$ cat config.mk
export PLATFORM = asap7
export DESIGN_NAME = seq_detect_prog
export DESIGN_NICKNAME = d
export VERILOG_FILES = /design/src/rtl/seq_detect_prog.sv
export SDC_FILE = /design/constraint.sdc
export NUM_CORES = 1
export LEC_CHECK = 0
export BUFFER_PORTS_ARGS = -buffer_cell BUFx2_ASAP7_75t_R
export CAP_MARGIN = 20
export CORE_AREA = 1 1 9.9 10.1
export CORNER = BC
export DETAILED_ROUTE_END_ITERATION = 10
export DIE_AREA = 0 0 10.9 11.1
export GPL_ROUTABILITY_DRIVEN = 1
export HOLD_SLACK_MARGIN = 3.0
export PLACE_DENSITY = 0.89
export RECOVER_POWER = 50
export SLEW_MARGIN = 20
export SYNTH_ARGS = -nofsm -noshare
export SYNTH_HDL_FRONTEND = slang
export SYNTH_SLANG_ARGS = --single-unit
$ cat constraint.sdc
# times in ps, capacitances in fF
create_clock -name clk -period 505 [get_ports clk]
set_clock_uncertainty 5 [all_clocks]
set_input_delay 0 -clock clk [delete_from_list [all_inputs] [get_ports clk]]
set_output_delay 0 -clock clk [all_outputs]
set_load 1 [all_outputs]
$ cat src/rtl/seq_detect_prog.sv
// Run-time programmable serial pattern detector (Moore) with overlapping or
// non-overlapping matching and a saturating match counter.
module seq_detect_prog #(
  parameter int                 MAX_LEN     = 8,
  parameter int                 CNT_W       = 8,
  parameter logic [MAX_LEN-1:0] RST_PATTERN = 'h0B,
  parameter int                 RST_LEN     = 4,
  parameter bit                 RST_OVERLAP = 1'b1,
  localparam int                LEN_W       = $clog2(MAX_LEN + 1)
) (
  input  logic               clk,
  input  logic               reset,
  input  logic               x,
  input  logic               en,
  input  logic               cfg_load,
  input  logic [MAX_LEN-1:0] cfg_pattern,
  input  logic [LEN_W-1:0]   cfg_len,
  input  logic               cfg_overlap,
  input  logic               cnt_clr,
  output logic               z,
  output logic [CNT_W-1:0]   match_count,
  output logic [LEN_W-1:0]   cur_len
);

  localparam int IW = $clog2(MAX_LEN);

  typedef enum logic {
    RUN_NORMAL,
    RUN_RESTART
  } mode_t;

  logic [MAX_LEN-1:0] pat_q;
  logic [LEN_W-1:0]   len_q;
  logic               ovl_q;
  logic [LEN_W-1:0]   state;
  logic [CNT_W-1:0]   cnt;
  logic               z_q;
  logic [MAX_LEN-2:0] hist;

  logic [MAX_LEN-1:0] h;
  logic [LEN_W-1:0]   next_state;
  logic [LEN_W-1:0]   len_clamped;
  logic               prefix_ok;
  int                 idx;
  mode_t              mode;

  assign h = {hist, x};

  // Out-of-range lengths are folded into 1..MAX_LEN so the match state is always reachable.
  always_comb begin
    len_clamped = cfg_len;
    if (cfg_len == '0)
      len_clamped = LEN_W'(1);
    else if (cfg_len > LEN_W'(MAX_LEN))
      len_clamped = LEN_W'(MAX_LEN);
  end

  // Non-overlap after a full match restarts from scratch; otherwise take the
  // longest pattern prefix that is a suffix of the recent history (KMP-style).
  always_comb begin
    mode       = (state == len_q && !ovl_q) ? RUN_RESTART : RUN_NORMAL;
    next_state = '0;
    prefix_ok  = 1'b0;
    idx        = 0;
    if (mode == RUN_RESTART) begin
      next_state = (x == pat_q[IW'(len_q - LEN_W'(1))]) ? LEN_W'(1) : '0;
    end else begin
      for (int k = 1; k <= MAX_LEN; k++) begin
        prefix_ok = (k <= int'(state) + 1) && (k <= int'(len_q));
        for (int i = 0; i < MAX_LEN; i++) begin
          if (i < k) begin
            idx = int'(len_q) - k + i;
            if (idx < 0 || idx >= MAX_LEN)
              prefix_ok = 1'b0;
            else if (h[IW'(i)] != pat_q[IW'(idx)])
              prefix_ok = 1'b0;
          end
        end
        if (prefix_ok)
          next_state = LEN_W'(k);
      end
    end
  end

  // All state lives here; z is registered alongside the state it decodes.
  always_ff @(posedge clk or posedge reset) begin
    if (reset) begin
      pat_q <= RST_PATTERN;
      len_q <= LEN_W'(RST_LEN);
      ovl_q <= RST_OVERLAP;
      state <= '0;
      z_q   <= 1'b0;
      hist  <= '0;
      cnt   <= '0;
    end else begin
      if (cfg_load) begin
        pat_q <= cfg_pattern;
        len_q <= len_clamped;
        ovl_q <= cfg_overlap;
        state <= '0;
        z_q   <= 1'b0;
        hist  <= '0;
      end else if (en) begin
        state <= next_state;
        z_q   <= (next_state == len_q);
        hist  <= h[MAX_LEN-2:0];
      end

      if (cnt_clr)
        cnt <= '0;
      else if (!cfg_load && en && next_state == len_q && cnt != {CNT_W{1'b1}})
        cnt <= cnt + CNT_W'(1);
    end
  end

  assign z           = z_q;
  assign match_count = cnt;
  assign cur_len     = state;

endmodule

After elaboration in Yosys (flattened, before gate mapping)
Cells that the tools add are included.
{ "op_classes": {"reduce_logical": 53, "eq_ne": 30, "addsub": 39, "magnitude_cmp": 116, "n_mux": 171} }
{ "op_table": {"columns": ["operator", "count"], "rows": [
  ["32-bit by 5-bit >= comparator with 1-bit output (second input constant)", 21],
  ["32-bit by 1-bit < comparator with 1-bit output (second input constant)", 21],
  ["3-bit by 5-bit < comparator with 1-bit output (second input constant)", 26],
  ["4-bit by 32-bit <= comparator with 1-bit output (first input constant)", 4],
  ["1-bit two-way mux", 128],
  ["1-bit binary-select mux with 3-bit select", 27],
  ["5-bit by 3-bit adder with 6-bit output (second input constant)", 11],
  ["3-bit by 32-bit <= comparator with 1-bit output (first input constant)", 2],
  ["5-bit by 4-bit adder with 6-bit output (second input constant)", 10],
  ["4-bit two-way mux", 12],
  ["5-bit by 2-bit adder with 6-bit output (second input constant)", 7],
  ["6-bit by 5-bit >= comparator with 1-bit output (second input constant)", 7],
  ["6-bit by 1-bit < comparator with 1-bit output (second input constant)", 7],
  ["5-bit >= comparator (second input constant)", 8],
  ["5-bit by 1-bit < comparator with 1-bit output (second input constant)", 8],
  ["1-bit logical OR", 36],
  ["2-bit by 32-bit <= comparator with 1-bit output (first input constant)", 1],
  ["1-bit != test", 26],
  ["4-bit by 3-bit subtractor with 5-bit output (second input constant)", 4],
  ["3-bit by 4-bit <= comparator with 1-bit output (first input constant)", 4],
  ["8-bit two-way mux", 2],
  ["1-bit logical AND", 12],
  ["4-bit by 2-bit subtractor with 5-bit output (second input constant)", 2],
  ["8-bit by 1-bit adder with 8-bit output (second input constant)", 1],
  ["other kinds (17)", 22]
]} }
{ "totals": {"regBits": 29, "word_cells": 416, "out_inout_bits": 13, "in_bits": 19} }

Longest topological paths before layout
Gate-level depths: netlist of the first run.
{ "depth": {"word_depth": 25, "mapped_depth": 14, "ltp_nobuf": 11} }

Least setup slack after synthesis of the first run
Ideal clock, no wire load.
{ "synth_timing": {"path_type": "reg-to-reg", "startpoint": "register len_q[0]", "endpoint": "register cnt[0], in the netlist match_count[0]", "setup_ps": 14.8, "t_required_ps": 485.2, "stages_incl_launch_ff": 14, "arrival_ps": 344.2, "setup_slack_ps": 141.1, "cell_sequence": "DFFASRHQNx1 > BUFx6f > NAND2x1 > OA211x2 > OR3x2 > NAND2x2 > XOR2x2 > OR5x1 > BUFx6f > OA211x2 > OA22x2 > XNOR2x1 > NAND2x1 > OA211x2"} }
{ "synth_via": {"elab_chain_cells": 24, "elab_cells_between_ends": 355, "cone_classes": "add/sub: 37; order compare: 80; eq/ne: 29; mux: 161; reduce/logical: 48"} }
{ "synth_lines": {"columns": ["item", "line", "text"], "rows": [
  ["start, declared", "33", "logic [LEN_W-1:0] len_q;"],
  ["start signal, assigned", "89", "len_q <= LEN_W'(RST_LEN);"],
  ["start signal, assigned", "98", "len_q <= len_clamped;"],
  ["parallel branches: the longest is 20 deep, another holds 32-bit by 1-bit < comparator with 1-bit output", null, null],
  ["4-bit equality test *", "111", "else if (!cfg_load && en && next_state == len_q && cnt != {CNT_W{1'b1}})"],
  ["1-bit logical AND * (2 in a row)", "111", null],
  ["2-bit nonzero test (no line) *", null, null],
  ["end signal, assigned", "112", "cnt <= cnt + CNT_W'(1);"],
  ["end, declared", "36", "logic [CNT_W-1:0] cnt;"]
]} }
Every way passes the cells marked *. The select of a mux whose other input is x is not followed.
A chain may end at the register's enable or synchronous reset.

Worst setup path after layout of the first run
{ "layout_timing": {"startpoint": "register len_q[1]", "endpoint": "register cnt[2], in the netlist match_count[2]"} }
Same word-level chain as after synthesis.

==> metrics.cfg, run 1 <==
[outcome]
status = finished, final reports clean

[synth]
yosysWarnings = 1
syn_avg_cell_area_um2 = 0.1284
syn_inst = 361
ys_top_cells_by_area = DFFASRHQNx1 (24%), XNOR2x2 (8.0%), NAND2x1 (6.4%)
ys_types = 43
synth_top_area_share_pct = 23.73
yosys_register_bits = 29
ys.flop_type = DFFASRHQNx1
synth_area_leader_cell = DFFASRHQNx1
syn_area_um2 = 46.34
yosysSeqAreaShare_pct = 23.73
async_reset_ff_share_pct = 100.0

[floorplanning]
fp.dieW_um = 10.90
fp-row-count = 33
core_region_area_um2 = 78.91
ioPinCount = 32
dieHeight_um = 11.10
initial_core_util_pct = 58.72
die_area_um2 = 121.0

[power_and_ir_drop]
leakage_nw = 31.10
ir_drop_uv = 1737
finalPower_uw = 326.4
p_per_area_nw_per_um2 = 5941

[routing]
drt-initial-drc-count = 91
num_vias = 3847
firstDrtPassIters = 4
final_antenna_net_count = 0
wl_per_cell_um = 1.940
drc = 0
wl_mm = 1.026
vias_per_cell = 7.272

[setup_path]
r2r_slack_ps = 68
r2r-end = match_count[2]
crit_arrival_ps = 458
cp_max_fo = 18
r2r_start = len_q[1]
start_kind = flip-flop
crit_type = reg2reg
crit_required_ps = 526
critPathCaptureType = flip-flop
r2r_cells = 12

[global_routing]
grt_overflow_total = 0
first_global_vias = 3528
grt_pass1_wl_mm = 1.668
grt_usage_pct = 10.56
grt_start_max_net_pins = 34

[clock_tree]
clockBufferDepth = 2
hold_buffers = 56
post_cts_resized = 0
cts_buffers = 5
insertion_delay_ps = 38
path_clk_slew_ps = 23
cts_root_buf = BUFx2
htree_levels = 2
numClockSinks = 29
cts_tree = done
post-cts-setup-buffers = 0

[sta]
fmax_ghz = 2.287
rsz0062_at_grt = no
hold_viol = 0
setup_tns_ps = 0
relSlewSlack_pct = 41.51
slew_violations = 0
finalCritPeriodShare_pct = 86.57
whs_ps = 1.548
finalWorstSetupSlack_ps = 67.82
min_period_ps = 437.2
worstMarginPinSlew_ps = 187.2
setup-violations-final = 0

[run]
cap_violations = 0

[placed_design]
placed_cell_area_um2 = 49.91
dpl_worst_slack_ps = 85.39
dp.cells = 465
dp_hpwl_um = 721
place_congestion = 0.5699
port_buffers = 31

[hold_path]
min_path_type = in2async

[cells_and_area]
final_util_pct = 69.62
diodes = 0
layout.cells.non_filler = 529
final_layout_size_suffix_gt1_share_pct = 44.92
nNetsFinal = 481
fillers = 368
area_delta_synth_final_pct = 18.57
post-route-cell-area_um2 = 54.94

## Yosys cell counts, types with 5 or more instances
library cell,count
AND2x2,13
OA21x2,23
OAI21x1,12
NOR2x1,5
OR4x1,10
DFFASRHQNx1,29
AO21x1,14
AND5x1,7
AND4x1,6
AO22x1,7
OR3x1,15
XNOR2x2,23
BUFx2,16
INVx1,41
AOI21x1,8
NAND3x1,5
OA211x2,24
NAND2x1,34
AND3x1,10
## state kept, by name, summed over array words and instances, names as in the netlist
register	flops
match_count	8
pat_q	8
cur_len	4
len_q	4
hist	3
ovl_q	1
z	1
## logic make-up after synthesis
logic type	count (synthesis)	share of synthesized area [%]
flip-flops	29	23.73
other	1	0.09440
AND/OR/NAND/NOR	119	25.30
buffers and inverters	65	8.402
XOR/XNOR	30	10.51
AO/OA/AOI/OAI	117	31.97
## placed cells by master, fill, tap and decap left out, types with 5 or more instances in the layout
master | netlist | final
AOI21x1 | 8 | 8
OA211x2 | 24 | 24
AND5x1 | 7 | 7
OR4x1 | 10 | 10
XNOR2x2 | 23 | 23
DFFASRHQNx1 | 29 | 29
INVx1 | 41 | 41
OR3x1 | 15 | 15
AO22x1 | 7 | 7
NAND2x1 | 34 | 34
OA21x2 | 23 | 23
NAND3x1 | 5 | 5
AO21x1 | 14 | 14
AND3x1 | 10 | 10
AND4x1 | 6 | 6
NOR2x1 | 5 | 5
BUFx2 | 16 | 92
TIEHIx1 | 1 | 29
OAI21x1 | 12 | 12
AND2x2 | 13 | 13
## metal layers
metal  share of wire, %  global-route usage, %  routed length (µm)
M2                   33                  22.27                 339
M4                   11                  2.497                 110
M5                  1.8                  1.599                  18
M3                   54                  24.22                 558
M6                    0                      0                   0
M7                    0                      0                   0
## worst max-delay path by stage
stage,startpoint,endpoint,cells after the start
final,len_q[1],match_count[2],12
after global routing,len_q[1],match_count[2],12
after CTS,len_q[1],match_count[2],12
after detailed placement,len_q[1],match_count[0],11
after global placement,len_q[1],match_count[0],11
after floorplan,len_q[0],match_count[0],13
## critical path, cell delays in order, from the launching register on
cell and delay (ps):
DFFASRHQNx1 90, AND2x2 40, XNOR2x2 22, OR3x2 33, NAND2x2 16, XOR2x2 20, OR5x1 49, OA211x2 36
OA22x2 23, XNOR2x1 31, AND2x4 26, AOI211x1 11, BUFx2 16
## final cells by class
type | instances | area (µm²) | share of cell area (%)
tie | 29 | 1.268 | 2.309
tap | 66 | 1.925 | 3.503
timing repair buffer | 89 | 6.517 | 11.86
sequential | 29 | 10.99 | 20.01
clock buffer | 8 | 0.9477 | 1.725
inverter | 42 | 1.881 | 3.424
multi-input combinational | 266 | 31.41 | 57.17
## power by group
group	total [mW]	switching (mW)	internal (mW)
combinational	0.176	0.0856	0.0899
sequential	0.0745	0.00924	0.0653
clock	0.0762	0.0320	0.0443
total	0.326	0.127	0.199
Note: power is estimated with default switching activity, not from simulation.
==> run 2: changes to the inputs <==
ABC_AREA = 1   (was unset)
CORE_AREA = 1 1 11.1 11.3   (was 1 1 9.9 10.1)
DIE_AREA = 0 0 12.1 12.3   (was 0 0 10.9 11.1)
PLACE_DENSITY = 0.9   (was 0.89)
==> metrics.cfg, run 2 <==
[outcome]
status = finished, final reports clean

[setup_path]
cp_num_buf_inv = 2
cp.depth = 17
critPathSlowestCell = DFFASRHQNx1
start_kind = flip-flop
r2r_cells = 17
cp_top_family = compound AO/OA/AOI/OAI gates
path_common_cell = NAND2x1
cp_max_fo = 17
crit_arrival_ps = 483
crit_required_ps = 527
crit_path_max_incr_delay_ps = 90
crit_type = reg2reg
path_cells = INVx2 -> AOI21x1 -> OAI21x1 -> NAND2x2 -> NAND2x1 -> NAND2x1 -> NOR3x1 -> AOI21x1 -> OAI21x1 -> NAND2x1 -> AOI21x1 -> NAND2x2 -> NOR3x1 -> AOI21x1 -> NAND2x1 -> NAND2x1 -> BUFx2
critPathCaptureType = flip-flop

[power_and_ir_drop]
intPower_uw = 174.3
p_per_area_nw_per_um2 = 5469
p_seq_share_pct = 19.4
power_switching_uw = 208.1
finalPower_uw = 382.4
swShare_pct = 54.41
clockPowerShare_pct = 15.8
p_comb_share_pct = 64.8
ir_drop_uv = 1730
leakage_nw = 37.98

[global_routing]
grt_pass1_wl_mm = 2.388
use_m4_pct = 2.260
grt_overflow_total = 0
grt_use_m2_pct = 27.60
grt_busiest_layer = M2
first_global_vias = 4832
grt_usage_pct = 12.42
grt.m3_usage_pct = 27.57
grt_start_max_net_pins = 30

[sta]
setup-violations-final = 0
slew_violations = 0
setup_tns_ps = 0
finalCritPeriodShare_pct = 91.21
min_period_ps = 460.6
whs_ps = 5.453
rsz0062_at_grt = no
fmax_ghz = 2.171
worstMarginPinSlew_ps = 195.4
hold_viol = 0
relSlewSlack_pct = 38.93

[synth]
ys_top_cells_by_count = OAI21x1 (86), NAND2x1 (80), NOR2x1 (78), AOI21x1 (71), INVx1 (66)
syn_avg_cell_area_um2 = 0.1134
syn_area_um2 = 61.02
yosysWarnings = 1
yosysSeqAreaShare_pct = 18.02
ys_top_cells_by_area = DFFASRHQNx1 (18%), OAI21x1 (16%), AOI21x1 (14%)
synth_area_leader_cell = DFFASRHQNx1
synth_top_area_share_pct = 18.02
syn_inst = 538
yosys_register_bits = 29
ys_types = 34
ys.flop_type = DFFASRHQNx1
async_reset_ff_share_pct = 100.0
yosysMostFrequentCell = OAI21x1

[routing]
wl_per_cell_um = 2.101
firstDrtPassIters = 4
vias_per_cell = 7.407
drc = 0
final_antenna_net_count = 0
drt-initial-drc-count = 82
num_vias = 5363
wl_mm = 1.521

[clock_tree]
post-cts-setup-buffers = 0
cts_buffers = 5
cts_root_buf = BUFx2
post_cts_resized = 0
htree_levels = 2
hold_buffers = 62
insertion_delay_ps = 39
path_clk_slew_ps = 24
numClockSinks = 29
clockBufferDepth = 2
cts_tree = done

[cells_and_area]
final_layout_size_suffix_gt1_share_pct = 23.69
nNetsFinal = 668
final_cell_mix = BUFx2 (99), OAI21x1 (86), NAND2x1 (80)
fillers = 421
area_delta_synth_final_pct = 14.58
diodes = 0
final_common_cell = BUFx2

[floorplanning]
die_area_um2 = 148.8
fp-row-count = 37
initial_core_util_pct = 60.81
dieHeight_um = 12.30
ioPinCount = 32
fp.dieW_um = 12.10
core_region_area_um2 = 100.3

[placed_design]
dp_hpwl_mm = 1.056
port_buffers = 31
place_congestion = 0.6457

[hold_path]
min_path_type = in2reg
worstHoldPathCells = 5

[run]
cap_violations = 0

run 2: through the flow:
stage	area [µm²]	std cells	setup WS, ps	util [%]
floorplan	62.24	566	149.7	-
global placement	64.62	653	79.12	64.40
detailed placement	64.62	653	69.76	64.40
CTS	69.84	723	52.99	69.60
global route	69.91	724	32.69	69.67
finish	69.91	724	44.41	69.67
run 2: layout make-up:
class	count	area, µm²	area share [%]
clock buffer	6	0.5395	0.7716
tap	74	2.158	3.087
multi-input combinational	413	44.16	63.17
tie	29	1.268	1.814
inverter	72	3.339	4.776
timing repair buffer	99	7.290	10.43
clock inverter	2	0.1604	0.2294
sequential	29	10.99	15.72
run 2: cell families (layout without fill, tap and decap cells):
logic type | Yosys count | count (layout) | share of synthesized area [%]
xor gates and xnor gates | 15 | 15 | 3.943
DFF | 29 | 29 | 18.02
and+or+nand+nor | 199 | 199 | 30.97
other | 1 | 29 | 0.07168
buffers and inverters | 95 | 179 | 9.534
AOI/OAI and AO/OA | 199 | 199 | 37.47
run 2: final timing paths:
kind,start,endpoint,slack (ps)
worst max-delay path,len_q[1],match_count[1],44
worst min-delay path,cfg_len[2],len_q[2],5
worst max register to register,len_q[1],match_count[1],44
worst min register to register,cur_len[0],cur_len[0],47
max in group asynchronous,reset,pat_q[0],413
min in group asynchronous,reset,cur_len[3],17
run 2: power by group through the flow:
stage	logic, mW	clock network, mW	registers, mW
after global routing	0.256	0.0623	0.0745
after floorplan	0.218	0	0.0692
after CTS	0.242	0.0587	0.0737
after detailed placement	0.230	0	0.0755
after global placement	0.226	0	0.0753
final	0.248	0.0603	0.0742
run 2: metal layers:
metal / wire length [µm] / part of all wire (%)
M7: 2 / 0.13
M6: 0 / 0
M2: 459 / 30
M5: 28 / 1.8
M4: 217 / 14
M3: 812 / 53
run 2: tightest hold or removal path, delay by kind of cell:
family	cells	cell delay [ps]
buffers and inverters	4	50
AO/OA/AOI/OAI	1	14
==> run 3: changes to the inputs <==
CAP_MARGIN = unset   (was 20)
CORE_AREA = 2.5 2.5 12.6 12.8   (was 1 1 11.1 11.3)
DIE_AREA = 0 0 15.1 15.3   (was 0 0 12.1 12.3)
==> metrics.cfg, run 3 (synthesized netlist as in run 2, its figures left out) <==
[global_routing]
grt_start_max_net_pins = 30
grt_overflow_total = 0
grt_usage_pct = 7.692
grt_pass1_wl_mm = 2.339
first_global_vias = 4578

[sta]
relSlewSlack_pct = 40.20
setup_tns_ps = 0
finalCritPeriodShare_pct = 90.72
min_period_ps = 458.1
fmax_ghz = 2.183
worstMarginPinSlew_ps = 191.4
rsz0062_at_grt = no
whs_ps = 6.755
setup-violations-final = 0
finalWorstSetupSlack_ps = 46.86
slew_violations = 0
hold_viol = 0

[power_and_ir_drop]
leakage_nw = 37.71
p_per_area_nw_per_um2 = 5457
ir_drop_uv = 1838

[setup_path]
critPathCaptureType = flip-flop
r2r_cells = 17
critPathSlowestCell = DFFASRHQNx1
cp_max_fo = 17
crit_path_max_incr_delay_ps = 88
r2r_slack_ps = 47
r2r_start = len_q[1]
crit_arrival_ps = 480
start_kind = flip-flop
path_cells = INVx2 -> AOI21x1 -> OAI21x1 -> NAND2x2 -> NAND2x1 -> NAND2x1 -> NOR3x1 -> AOI21x1 -> OAI21x1 -> NAND2x1 -> AOI21x1 -> NAND2x2 -> NOR3x1 -> AOI21x1 -> NAND2x1 -> NAND2x1 -> BUFx2
cp_num_buf_inv = 2
crit_type = reg2reg
startpoint = len_q[1]
crit_required_ps = 527
r2r-end = match_count[1]
path_common_cell = NAND2x1
cp_top_family = compound AO/OA/AOI/OAI gates

[cells_and_area]
final_cell_mix = BUFx2 (95), OAI21x1 (86), NAND2x1 (80)
fillers = 381
multiInputGateArea_um2 = 44.16
post-route-cell-area_um2 = 69.50
layout.cells.non_filler = 718
final_common_cell = BUFx2
nNetsFinal = 663
area_delta_synth_final_pct = 13.91
diodes = 0
final_layout_size_suffix_gt1_share_pct = 22.98
seqCellArea_um2 = 10.99

[clock_tree]
post_cts_resized = 0
htree_levels = 2
cts_buffers = 5
path_clk_slew_ps = 21
cts_tree = done
hold_buffers = 58
insertion_delay_ps = 39
clockBufferDepth = 2
post-cts-setup-buffers = 0
numClockSinks = 29
cts_root_buf = BUFx2

[floorplanning]
core_region_area_um2 = 100.3
dieHeight_um = 15.30
fp.dieW_um = 15.10
initial_core_util_pct = 60.81
fp-row-count = 37
ioPinCount = 32
die_area_um2 = 231.0

[routing]
wl_per_cell_um = 2.071
drc = 0
final_antenna_net_count = 0
wl_mm = 1.487
drt-initial-drc-count = 96
vias_per_cell = 7.311
dr_wl_m4_um = 193
num_vias = 5249
wirelength_m2_um = 473
m3_length_um = 794
firstDrtPassIters = 4

[outcome]
status = finished, final reports clean

[hold_path]
worstHoldPathCells = 5
whs_endpoint = len_q[2]
min_path_type = in2reg
min-delay-start = cfg_len[2]

[placed_design]
dp_hpwl_mm = 1.073
dp.cells = 652
placed_cell_area_um2 = 64.53
place_congestion = 0.6336
dpl_worst_slack_ps = 73.32
port_buffers = 31

[run]
cap_violations = 0

-- run 3: cell count changes in the layout (fill, tap and decap cells not counted), sizes merged --
cell and delta:
BUF -5, INV -1
-- run 3: metrics by stage --
step | utilization [%] | total power, mW
after floorplan | - | 0.2872
after global placement | 64.31 | 0.3008
after detailed placement | 64.31 | 0.3046
after CTS | 69.20 | 0.3730
after global routing | 69.27 | 0.3912
final | 69.27 | 0.3793
-- run 3: worst register-to-register path: cells and delay by family, from the launching register on --
| family | cells | stage delay (ps) |
|---|---|---|
| flip-flops | 1 | 88 |
| AO/OA/AOI/OAI | 6 | 154 |
| AND/OR/NAND/NOR | 9 | 126 |
| buffers and inverters | 2 | 74 |
-- run 3: metal layers --
layer  track usage, %  up-vias  part of all wire (%)
M6                  0        0                     0
M3              17.05      469                    53
M4              1.986       29                    13
M7                  0        -                     0
M2              16.50     2813                    32
M1                  -     1938                     -
M5              1.261        0                   1.7
-- run 3: worst max-delay path by stage --
| stage | endpoint | depth (start not counted) |
|---|---|---|
| 2_1_floorplan | match_count[1] | 18 |
| 3_3_place_gp | match_count[5] | 16 |
| 3_5_place_dp | match_count[4] | 16 |
| 4_1_cts | match_count[1] | 17 |
| 5_1_grt | match_count[1] | 17 |
| 6_report | match_count[1] | 17 |
-- run 3: cell type report --
class                           count  area share, %
Tie cell                           29          1.825
Timing Repair Buffer               94          9.943
Clock inverter                      1         0.1049
Multi-Input combinational cell    413          63.54
Tap cell                           74          3.105
Clock buffer                        6         0.8601
Inverter                           72          4.804
Sequential cell                    29          15.82
-- run 3: power by group --
group          internal (mW)  switching [mW]
Clock                 0.0277          0.0317
Combinational         0.0864           0.159
Sequential            0.0626          0.0116
Total                  0.177           0.203
